$ cat src/rtl/uart_tx_arbiter_pkg.sv
// uart_pkg: definitions shared by the UART transmit arbiter slice.
//   UART_DATA_W : width of one transmitted byte
//   arb_state_t : arbiter FSM state encoding
package uart_pkg;

  localparam int UART_DATA_W = 8;

  typedef enum logic [1:0] {
    IDLE      = 2'd0,
    LAUNCH    = 2'd1,
    WAIT_BUSY = 2'd2,
    WAIT_DONE = 2'd3
  } arb_state_t;

endpackage

$ cat src/rtl/uart_tx_arbiter_if.sv
// uart_tx_arbiter_if: byte-producer and transmitter signals of the arbiter.
//   req / req_data : per-requester level request and its byte (requester i at [8i+7:8i])
//   ack            : one-hot pulse, the byte of requester i was taken
//   tx_data_in     : byte presented to UART_TXer.data_in
//   tx_en_data_in  : one-cycle launch strobe to UART_TXer.en_data_in
//   tx_rdy         : UART_TXer.rdy, high while the transmitter is idle
// modport master is the arbiter side, modport slave is the environment side.
interface uart_tx_arbiter_if
  import uart_pkg::*;
#(
  parameter int N_REQ = 4
);

  logic [N_REQ-1:0]             req;
  logic [UART_DATA_W*N_REQ-1:0] req_data;
  logic [N_REQ-1:0]             ack;
  logic [UART_DATA_W-1:0]       tx_data_in;
  logic                         tx_en_data_in;
  logic                         tx_rdy;

  modport master (
    input  req, req_data, tx_rdy,
    output ack, tx_data_in, tx_en_data_in
  );

  modport slave (
    output req, req_data, tx_rdy,
    input  ack, tx_data_in, tx_en_data_in
  );

endinterface

$ cat src/rtl/uart_tx_arbiter_rr_pick.sv
// rr_pick: combinational round-robin selector.
//   req   : request vector
//   ptr   : index of the most recently granted requester
//   valid : at least one request is pending
//   idx   : winner, first set request searching upward from ptr+1 (wrapping)
module rr_pick #(
  parameter int N_REQ = 4
) (
  input  logic [N_REQ-1:0] req,
  input  logic [2:0]       ptr,
  output logic             valid,
  output logic [2:0]       idx
);

  // Offsets 1..N_REQ visit ptr+1 first and ptr itself last, so the
  // previous winner only wins again when nobody else is asking.
  always_comb begin
    valid = 1'b0;
    idx   = '0;
    for (int off = 1; off <= N_REQ; off++) begin
      if (!valid && req[(int'(ptr) + off) % N_REQ]) begin
        valid = 1'b1;
        idx   = 3'((int'(ptr) + off) % N_REQ);
      end
    end
  end

endmodule

$ cat src/rtl/uart_tx_arbiter.sv
// uart_tx_arbiter: round-robin sharing of one UART_TXer among N_REQ byte producers.
//   clk        : system clock, rising edge
//   res        : asynchronous active-high reset
//   bus        : requester and transmitter signals (uart_tx_arbiter_if.master)
//   busy       : high whenever the FSM is not in IDLE
//   last_grant : index of the most recently granted requester
//   guard_err  : sticky, tx_rdy did not fall within GUARD cycles of a launch
module uart_tx_arbiter
  import uart_pkg::*;
#(
  parameter int N_REQ = 4,
  parameter int GUARD = 16
) (
  input  logic                    clk,
  input  logic                    res,
  uart_tx_arbiter_if.master       bus,
  output logic                    busy,
  output logic [2:0]              last_grant,
  output logic                    guard_err
);

  localparam int GW = $clog2(GUARD + 1);

  arb_state_t             state;
  logic [GW-1:0]          guard_cnt;
  logic                   pick_valid;
  logic [2:0]             pick_idx;
  logic [UART_DATA_W-1:0] pick_byte;

  rr_pick #(
    .N_REQ (N_REQ)
  ) u_rr_pick (
    .req   (bus.req),
    .ptr   (last_grant),
    .valid (pick_valid),
    .idx   (pick_idx)
  );

  always_comb begin
    pick_byte = bus.req_data[int'(pick_idx)*UART_DATA_W +: UART_DATA_W];
  end

  // Single FSM with every output registered. Requests are looked at only in
  // IDLE; tx_data_in keeps the granted byte until the following grant. The
  // guard trips once tx_rdy has stayed high for GUARD whole WAIT_BUSY cycles.
  always_ff @(posedge clk or posedge res) begin
    if (res) begin
      state             <= IDLE;
      guard_cnt         <= '0;
      bus.ack           <= '0;
      bus.tx_en_data_in <= 1'b0;
      bus.tx_data_in    <= '0;
      busy              <= 1'b0;
      last_grant        <= 3'(N_REQ - 1);
      guard_err         <= 1'b0;
    end else begin
      bus.ack           <= '0;
      bus.tx_en_data_in <= 1'b0;
      case (state)
        IDLE: begin
          if (bus.tx_rdy && pick_valid) begin
            bus.tx_data_in    <= pick_byte;
            last_grant        <= pick_idx;
            bus.ack           <= N_REQ'(1) << pick_idx;
            bus.tx_en_data_in <= 1'b1;
            busy              <= 1'b1;
            state             <= LAUNCH;
          end
        end
        LAUNCH: begin
          guard_cnt <= '0;
          state     <= WAIT_BUSY;
        end
        WAIT_BUSY: begin
          if (!bus.tx_rdy) begin
            state <= WAIT_DONE;
          end else if (guard_cnt == GW'(GUARD - 1)) begin
            guard_err <= 1'b1;
            busy      <= 1'b0;
            state     <= IDLE;
          end else begin
            guard_cnt <= guard_cnt + GW'(1);
          end
        end
        WAIT_DONE: begin
          if (bus.tx_rdy) begin
            busy  <= 1'b0;
            state <= IDLE;
          end
        end
        default: begin
          busy  <= 1'b0;
          state <= IDLE;
        end
      endcase
    end
  end

endmodule
$ cat src/flat_wrapper.sv
// flat-port wrapper written by rule: the top's interface ports become plain ports
module uart_tx_arbiter_flat import uart_pkg::*;
#(
  parameter int N_REQ = 4,
  parameter int GUARD = 16
)
  (clk, res, busy, last_grant, guard_err, bus_req, bus_req_data, bus_tx_rdy, bus_ack, bus_tx_data_in, bus_tx_en_data_in);
  uart_tx_arbiter_if #(.N_REQ(N_REQ)) bus_i ();
  input  logic clk;
  input  logic res;
  output logic busy;
  output logic [2:0] last_grant;
  output logic guard_err;
  input wire logic [$bits(bus_i.req)-1:0] bus_req;
  input wire logic [$bits(bus_i.req_data)-1:0] bus_req_data;
  input wire logic [$bits(bus_i.tx_rdy)-1:0] bus_tx_rdy;
  output wire logic [$bits(bus_i.ack)-1:0] bus_ack;
  output wire logic [$bits(bus_i.tx_data_in)-1:0] bus_tx_data_in;
  output wire logic [$bits(bus_i.tx_en_data_in)-1:0] bus_tx_en_data_in;
  assign bus_i.req = bus_req;
  assign bus_i.req_data = bus_req_data;
  assign bus_i.tx_rdy = bus_tx_rdy;
  assign bus_ack = bus_i.ack;
  assign bus_tx_data_in = bus_i.tx_data_in;
  assign bus_tx_en_data_in = bus_i.tx_en_data_in;
  uart_tx_arbiter #(.N_REQ(N_REQ), .GUARD(GUARD)) u_core (.clk(clk), .res(res), .bus(bus_i), .busy(busy), .last_grant(last_grant), .guard_err(guard_err));
endmodule
$ cat config.mk
export PLATFORM = asap7
export DESIGN_NAME = uart_tx_arbiter_flat
export DESIGN_NICKNAME = d
export VERILOG_FILES = /design/src/rtl/uart_tx_arbiter_pkg.sv /design/src/rtl/uart_tx_arbiter_if.sv /design/src/rtl/uart_tx_arbiter_rr_pick.sv /design/src/rtl/uart_tx_arbiter.sv /design/src/flat_wrapper.sv
export SDC_FILE = /design/constraint.sdc
export NUM_CORES = 1
export LEC_CHECK = 0
export ABC_AREA = 1
export BUFFER_PORTS_ARGS = -buffer_cell BUFx2_ASAP7_75t_R
export CAP_MARGIN = 5
export CORE_MARGIN = 0.75
export CORE_UTILIZATION = 35
export CORNER = BC
export DETAILED_ROUTE_END_ITERATION = 7
export SYNTH_ARGS = -nofsm -noshare
export SYNTH_HDL_FRONTEND = slang
export SYNTH_SLANG_ARGS = --single-unit
$ cat constraint.sdc
# times in ps, capacitances in fF
create_clock -name clk -period 275 [get_ports clk]
set_clock_uncertainty 5 [all_clocks]
set_input_delay 13.75 -clock clk [delete_from_list [all_inputs] [get_ports clk]]
set_output_delay 13.75 -clock clk [all_outputs]
set_load 5 [all_outputs]
==> run summary, run 1 <==
Global routing consumed, over all layers together, under 10% of the routing resources. The minimum setup slack after placement is 23.9 ps. The post-synthesis average cell area is ~0.12 sq um. The worst slew margin relative to its limit came out at between 40 and 50%. For this run, the slowest stage of the critical path takes 47 ps. The number of global-route vias before repair came out at 2,304. The internal power of the cells totals 0.741 mW.

The total setup violations reported at the end of the flow came out at 0. Summed over its instances, the top area cell type makes up about 30% of the synthesized netlist area. The cell class contributing the biggest share of worst-path delay is buffers and inverters. The global routing stage identified its most utilized layer as M2.

The fraction of power consumed by combinational cells came out at between 80% and 90%. The count of port buffers added during placement is 55. The data arrival time at the worst-slack endpoint is 292 ps. The area overhead of the layout relative to synthesis is 38.6%. The area of the placeable core came out at 85.3 sq um. In the synthesized netlist, the number of instances is 247. The total power divided by cell area is 37,200 mW/mm^2.

Setup repair after global routing could not meet its margin everywhere. In this run, CTS created clock tree buffers numbering 3. The slew at the pin closest to its max-slew limit is around 160 ps. The final critical-path required period came out at 271 ps.

The overall overflow remaining after global route came out at 0. The H-tree depth reported by CTS is 1. The area after detailed placement came out at around 37 sq um. Global routing used 2.74% of the available M4 tracks. By area the synthesized netlist is led by DFFASRHQNx1_ASAP7_75t_R (30%), NAND2x1_ASAP7_75t_R (15%), OAI21x1_ASAP7_75t_R (11%). By startpoint and endpoint, the worst setup path is classified as flip-flop to flip-flop. The relative contribution of the clock network to total power is under 10%. The initial core utilization came out at 35.7%. The count of nets left with antenna violations once routing finished came out at 0. The slowest stage of the critical path belongs to the cell DFFASRHQNx1_ASAP7_75t_R. The number of pins exceeding their max-slew limit in the final report came out at 0.

After routing the design area is ~42 sq um. The footprint of the multi-input gates came out at 18.4 sq um. The flow ran to the end, and the final reports show no timing, DRC or antenna violations. The number of antenna diodes in the final layout is 0.

The highest fanout seen on the critical path came out at 8. The most prevalent standard cell on the critical path is OAI21x1_ASAP7_75t_R. The number of optimization iterations in the first detailed-route pass is 2. The count of unique library cells instantiated by Yosys came out at 24.

Dividing the detail-routed wire length by the instance count gives 1.40 um. The first global-routing pass estimated 1.01 mm of wire. Derived from the worst setup path, the maximum achievable clock frequency is about 3700 MHz. The critical path launch point type is a flip-flop.

The width of the die is 10.8 um. The tool flagged a number of max-cap violations equal to 0. The flop and latch count out of synthesis is 24.

After layout, the worst setup slack is 4.48 ps. The clock edge transition at the registers on the reported setup and hold paths came out at about 34 ps. The cell chosen for the clock root is BUFx2_ASAP7_75t_R. The post-layout total power is 1.57 mW.

The worst voltage drop across the vdd grid is 8860 uV. The die height came out at 10.8 um. Summed over all cells, the static leakage comes to ~23 nW.

The HPWL after detailed placement is 438 um. The M2 track demand over resource in global routing is 14.7%. The largest net degree at the start of global routing is 25. The biggest area contributor in the post-synthesis netlist is DFFASRHQNx1_ASAP7_75t_R. TritonCTS built the clock tree. The maximum clock insertion buffer count is 2. The path class of the lowest-slack min-delay path is input port to flip-flop. The signal on the critical path passes through BUFx10 > BUFx12f > BUFx6f > NOR2x2 > OAI21x1 > OAI21x1 > BUFx3 > OAI21x1 > OAI21x1 > BUFx10 > BUFx3 > NAND2x1 > AOI21x1 > OAI21x1 > NAND2x2 > BUFx2. Of the total power, registers draw 13.4%. The final-layout worst hold slack came out at 0.0712 ps. The library cell used most frequently in the layout, excluding fill and tap cells, is BUFx2_ASAP7_75t_R. The number of endpoints with negative hold slack in the final report came out at 0.

The floorplan has 34 rows. Net switching is 52.8% of the power. The number of DRC markers in iteration 0 came out at 43. The count of vias placed by the detailed router is 2,437. The clock net in this run drives a total of 24 sinks.

The proportion of synthesized chip area in sequential cells came out at around 30%. The clock insertion delay at the later pin of the skew report is about 38 ps. The final layout net count came out at 418. The power spent charging and discharging nets is 0.828 mW.

The via-per-instance ratio is 5.46. The worst setup path is captured at a flip-flop. The final worst-path cycle share is 98.4%. The routability congestion estimate is 0.537.

The summed instance area of the synthesized netlist came out at about 30 sq um. The top cell types in the final layout, fill and taps aside, are BUFx2_ASAP7_75t_R (87), NAND2x1_ASAP7_75t_R (50), INVx1_ASAP7_75t_R (33). The register-to-register path setup slack is approximately 4.5 ps. The M3 global-route usage came out at 12.4%. The number of buffer and inverter stages on the critical path came out at 7. At the worst endpoint, the required time is between 200 and 300 ps. The floorplan step defined a die boundary enclosing 117 sq um.

The final routed DRC violation total came out at 0. The ratio of cells with drive above 1 in the final layout is around two fifths. The sequential cell area in the final layout is between 9 and 10 sq um. For this run, the number of Yosys warnings is 1. The count of fill cells added during filler insertion is 490. After detailed routing, the total wire length is approximately 620 um. The number of I/O pins is 57.
-- synth_stat cells --
| master | instances |
|---|---|
| NOR2x2_ASAP7_75t_R | 3 |
| TIEHIx1_ASAP7_75t_R | 1 |
| AND2x2_ASAP7_75t_R | 8 |
| AND3x1_ASAP7_75t_R | 5 |
| DFFASRHQNx1_ASAP7_75t_R | 24 |
| NAND2x1_ASAP7_75t_R | 51 |
| NOR3x1_ASAP7_75t_R | 1 |
| OR5x1_ASAP7_75t_R | 1 |
| BUFx2_ASAP7_75t_R | 5 |
| INVx11_ASAP7_75t_R | 1 |
| TIELOx1_ASAP7_75t_R | 1 |
| AOI21x1_ASAP7_75t_R | 20 |
| XOR2x1_ASAP7_75t_R | 1 |
| OAI21x1_ASAP7_75t_R | 30 |
| INVx1_ASAP7_75t_R | 33 |
| AO21x1_ASAP7_75t_R | 11 |
| AND4x1_ASAP7_75t_R | 1 |
| NOR2x1_ASAP7_75t_R | 21 |
| OA21x2_ASAP7_75t_R | 3 |
| INVx2_ASAP7_75t_R | 4 |
| BUFx12f_ASAP7_75t_R | 3 |
| AOI211x1_ASAP7_75t_R | 1 |
| NAND2x2_ASAP7_75t_R | 17 |
| BUFx3_ASAP7_75t_R | 1 |
-- worst reg2reg max path, stage by stage (launching register included) --
cell                     delay (ps)
DFFASRHQNx1_ASAP7_75t_R          47
BUFx10_ASAP7_75t_R               23
BUFx12f_ASAP7_75t_R              16
BUFx6f_ASAP7_75t_R               15
NOR2x2_ASAP7_75t_R                7
OAI21x1_ASAP7_75t_R               9
OAI21x1_ASAP7_75t_R              12
BUFx3_ASAP7_75t_R                18
OAI21x1_ASAP7_75t_R               8
OAI21x1_ASAP7_75t_R              14
BUFx10_ASAP7_75t_R               20
BUFx3_ASAP7_75t_R                15
NAND2x1_ASAP7_75t_R               7
AOI21x1_ASAP7_75t_R              10
OAI21x1_ASAP7_75t_R              11
NAND2x2_ASAP7_75t_R              10
BUFx2_ASAP7_75t_R                14
-- worst paths after layout --
path,from,endpoint,cells after the start
max,u_core.last_grant[0],u_core.bus.tx_data_in[2],16
min,bus_req_data[6],u_core.bus.tx_data_in[6],5
max reg2reg,u_core.last_grant[0],u_core.bus.tx_data_in[2],16
min reg2reg,u_core.guard_err,u_core.guard_err,1
max in group asynchronous,res,u_core.last_grant[1],2
min in group asynchronous,res,u_core.guard_cnt[1],2
-- repair_timing --
action,in CTS,in global routing
endpoints found under the hold margin,9,5
hold buffers,31,8
setup endpoints to repair,0,8
setup buffers,0,22
gates resized for setup,0,20
-- stage by stage --
step | utilization [%] | setup TNS (ps) | std cells
5_1_grt | 49.5 | -22.0 | 446
3_5_place_dp | 43.1 | 0 | 389
4_1_cts | 46.1 | 0 | 424
6_report | 49.5 | 0 | 446
2_1_floorplan | - | 0 | 270
3_3_place_gp | 43.1 | 0 | 389
-- state kept, by name (all words and copies together), names as in the netlist --
register	flops
u_core.guard_err	1
u_core.bus.tx_en_data_in	1
u_core.busy	1
u_core.guard_cnt	5
u_core.bus.tx_data_in	8
u_core.state	2
u_core.bus.ack	4
u_core.last_grant	2
-- layout make-up --
type                    count  share of cell area, %
clock buffers               3                  0.518
clock inverters             1                  0.173
inverters                  38                   4.45
multi-input cells         174                   43.5
flip-flops and latches     24                   21.5
well taps                  68                   4.69
tie cells                  25                   2.59
repair buffers            112                   22.4
repair inverters            1                  0.138
-- power groups by stage --
stage	registers, mW	logic [mW]	clock network [mW]
after global routing	0.213	1.36	0.0664
after detailed placement	0.214	1.01	0
after CTS	0.210	1.09	0.0629
after global placement	0.214	1.01	0
final	0.210	1.30	0.0621
after floorplan	0.206	0.943	0
-- per-layer routing --
metal | part of all wire (%) | routed length [um]
M2 | 41 | 256
M3 | 49 | 305
M4 | 8.7 | 54
M5 | 1.1 | 7
M6 | 0 | 0
M7 | 0 | 0
-- kinds of logic after synthesis --
kind of cell,share of synthesized area [%]
xor+xnor,0.574
flops,29.9
compound gates,23.9
other cells,0.287
buf+inv,10.2
simple gates,35.2
(Power assumes the default switching activity.)
==> run 2, diff against run 1 <==
--- a/config.mk
+++ b/config.mk
@@ -12,6 +12,7 @@
 export CORE_UTILIZATION = 35
 export CORNER = BC
 export DETAILED_ROUTE_END_ITERATION = 7
+export MAX_ROUTING_LAYER = M5
 export SYNTH_ARGS = -nofsm -noshare
 export SYNTH_HDL_FRONTEND = slang
 export SYNTH_SLANG_ARGS = --single-unit
==> constraint.sdc (replaced) <==
# times in ps, capacitances in fF
create_clock -name clk -period 275 [get_ports clk]
set_clock_uncertainty 5 [all_clocks]
set_input_delay 55 -clock clk [delete_from_list [all_inputs] [get_ports clk]]
set_output_delay 55 -clock clk [all_outputs]
set_load 5 [all_outputs]
==> run summary, run 2 (synthesis gave the netlist of run 1 again) <==
The flow ran to the end, and the final reports show no timing, DRC or antenna violations. The count of fill cells added during filler insertion is 490. For this design, the CTS-stage hold fixing added 0 buffers. The count of port buffers added during placement is 55. Setup repair after global routing left no endpoint under its margin. The analysis attributes to cell leakage a power of 19.7 nW. The biggest cell delay along the critical path is 47 ps.

The number of global-route vias before repair is roughly 2,300. The number of optimization iterations in the first detailed-route pass is 2. The routability congestion estimate is 0.553. The number of endpoints with negative hold slack in the final report came out at 0. The die covers 117 sq um. Once detail routing completed, the nets flagged for antenna violations numbered 0.

The multi-input combinational cells in the finished layout cover a total of 18.2 sq um. The number of buffer and inverter stages on the critical path is 4. Based on the critical path, the design can be clocked at up to 3890 MHz. The slew at the pin closest to its max-slew limit is 101 ps.

The M4 wirelength from detailed routing came out at around 34 um. STA puts the critical path data arrival time at 277 ps. In the layout the commonest cells are BUFx2_ASAP7_75t_R (58), NAND2x1_ASAP7_75t_R (51), INVx1_ASAP7_75t_R (33). The worst slew margin relative to its limit is 68.4%. The area overhead of the layout relative to synthesis is 23.2%. The final core area utilization is 44.0%. The maximum clock insertion buffer count came out at 2.

The post-route M2 wirelength is 254 um. The sequential cell area in the final layout came out at roughly 9 sq um. The largest individual stage delay along the critical path comes from the cell DFFASRHQNx1_ASAP7_75t_R. The number of pins exceeding their max-slew limit in the final report came out at 0. The largest net degree at the start of global routing came out at 19. The worst endpoint required time came out at 295 ps. The largest register by flop count is u_core.bus.tx_data_in. The flip-flop count of the largest register, all copies and words added came out at 8. The highest layer touched by signal routing is M5. TritonCTS built the clock tree. After detailed routing, the average wire length per cell comes to 1.42 um. The count of inserted antenna diode cells came out at 0. Dividing the detail-routed via count by the number of cells gives 5.58. Summed over all layers, the global routing overflow is 0. Setup total negative slack on the finished layout was measured at 0 ps. Leaving out fill and tap cells, the most frequent cell in the layout is BUFx2_ASAP7_75t_R. The count of vias placed by the detailed router came out at approximately 2,200. The number of DRC markers in iteration 0 came out at 27.

In this run the worst path has a maximum fanout of 16. The worst voltage drop across the vdd grid came out at 10,600 uV. The clock edge transition at the registers on the reported setup and hold paths is 31 ps. The design draws 1.31 mW.

The width of the die is 10.8 um. The initial core utilization came out at 35.7%. The total length of routed M3 wires came out at 263 um. In this run the core area contains 34 standard-cell rows. By startpoint and endpoint, the worst setup path is classified as flip-flop to flip-flop. The capturing element type of the critical path is a flip-flop. CTS built an H-tree with a depth of 1. Clock tree synthesis inserted a total of 3 buffers. The wire-length estimate of the detail-placed layout is 470 um. The final critical-path required period is 257 ps. STA classifies the critical path startpoint as a flip-flop. The total setup violations reported at the end of the flow is 0. The number of buffers inserted to repair setup after CTS came out at 0.

The final worst-path cycle share is between 90 and 100%. The wire length of the first global-routing pass came out at 984 um. The die height came out at between 10 and 15 um.

The worst hold path belongs to the class input port to flip-flop. The total power divided by cell area came out at 35,000 mW/mm^2. The ratio of cells with drive above 1 in the final layout came out at 31.6%.

The most prevalent standard cell on the critical path is NAND2x2_ASAP7_75t_R. Traced cell by cell, the critical path runs through BUFx6f > INVx11 > NAND2x2 > NAND2x1 > NAND2x2 > NAND2x2 > NAND2x2 > INVx2 > OAI21x1 > BUFx6f > NAND2x1 > AOI21x1 > OAI21x1 > NAND2x2. The area of the placeable core came out at approximately 85 sq um. The number of I/O pins came out at between 50 and 60. The number of max-cap violations came out at 0. The tree is rooted in a BUFx2_ASAP7_75t_R. The cell class contributing the biggest share of worst-path delay is simple AND/OR/NAND/NOR gates. The number of gates resized after CTS is 0. The wire length reported by the detailed router is between 500 and 600 um. After the last flow step, the layout net total stands at between 300 and 400.

The largest registers in the layout are u_core.bus.tx_data_in (8), u_core.guard_cnt (5), u_core.bus.ack (4). The total routing usage reported by global routing came out at 7.98%. At the later pin of the worst-skew pair, clock insertion delay measures 37 ps. The final routed DRC violation total is 0. The number of clock sinks is 24.
run 2: cell count changes in the layout (fill, tap and decap cells not counted):
| cell | before | now |
|---|---|---|
| AND2x4_ASAP7_75t_R | 1 | 0 |
| BUFx2_ASAP7_75t_R | 87 | 58 |
| BUFx10_ASAP7_75t_R | 2 | 0 |
| NOR2x2_ASAP7_75t_R | 4 | 3 |
| BUFx4f_ASAP7_75t_R | 3 | 0 |
| BUFx12f_ASAP7_75t_R | 2 | 0 |
| INVx3_ASAP7_75t_R | 2 | 1 |
| AND2x2_ASAP7_75t_R | 7 | 8 |
| NAND2x1_ASAP7_75t_R | 50 | 51 |
| NOR2x1_ASAP7_75t_R | 20 | 21 |
| NAND2x2_ASAP7_75t_R | 18 | 17 |
| BUFx3_ASAP7_75t_R | 17 | 5 |
run 2: area by class of cell:
class,count,share of cell area (%)
Inverter,38,4.97
Clock buffer,3,0.583
Sequential cell,24,24.2
Clock inverter,1,0.194
Tap cell,68,5.28
Multi-Input combinational cell,174,48.4
Timing Repair Buffer,64,13.4
Tie cell,25,2.91
run 2: metrics by stage:
stage               instance area (sq um)  setup slack, ps  cells  hold slack, ps
floorplan                            31.5             18.4    270            30.8
global placement                     37.3             14.9    393            31.9
detailed placement                   37.3             13.8    393            32.4
CTS                                  37.5             20.4    397            25.6
global route                         37.5             8.84    397            26.1
finish                               37.5             17.8    397            25.8
run 2: final timing paths:
kind | start | to | slack, ps | depth (start not counted)
worst max-delay path | u_core.last_grant[0] | u_core.bus.tx_data_in[6] | 18 | 14
worst max register to register | u_core.last_grant[0] | u_core.bus.tx_data_in[6] | 18 | 14
worst min-delay path | bus_req_data[29] | u_core.bus.tx_data_in[5] | 26 | 3
max in group asynchronous | res | u_core.state[0] | 176 | 3
worst min register to register | u_core.guard_err | u_core.guard_err | 32 | 1
min in group asynchronous | res | u_core.bus.tx_en_data_in | 32 | 2
run 2: layer usage:
metal / GRT usage, % / vias to the layer above
M5: 1.18 / 0
M6: - / 0
M1: - / 905
M3: 11.8 / 104
M2: 15.2 / 1188
M7: - / -
M4: 1.61 / 19
run 2: power by group:
part | internal [mW] | switching (mW)
combinational | 0.356 | 0.687
clock | 0.0172 | 0.0428
sequential | 0.178 | 0.0316
run 2: worst reg2reg max path: stages (launching register included):
cell and delay (ps):
DFFASRHQNx1_ASAP7_75t_R 47, BUFx6f_ASAP7_75t_R 25, INVx11_ASAP7_75t_R 12, NAND2x2_ASAP7_75t_R 15, NAND2x1_ASAP7_75t_R 13, NAND2x2_ASAP7_75t_R 16, NAND2x2_ASAP7_75t_R 9, NAND2x2_ASAP7_75t_R 13
INVx2_ASAP7_75t_R 7, OAI21x1_ASAP7_75t_R 14, BUFx6f_ASAP7_75t_R 23, NAND2x1_ASAP7_75t_R 16, AOI21x1_ASAP7_75t_R 11, OAI21x1_ASAP7_75t_R 11, NAND2x2_ASAP7_75t_R 9
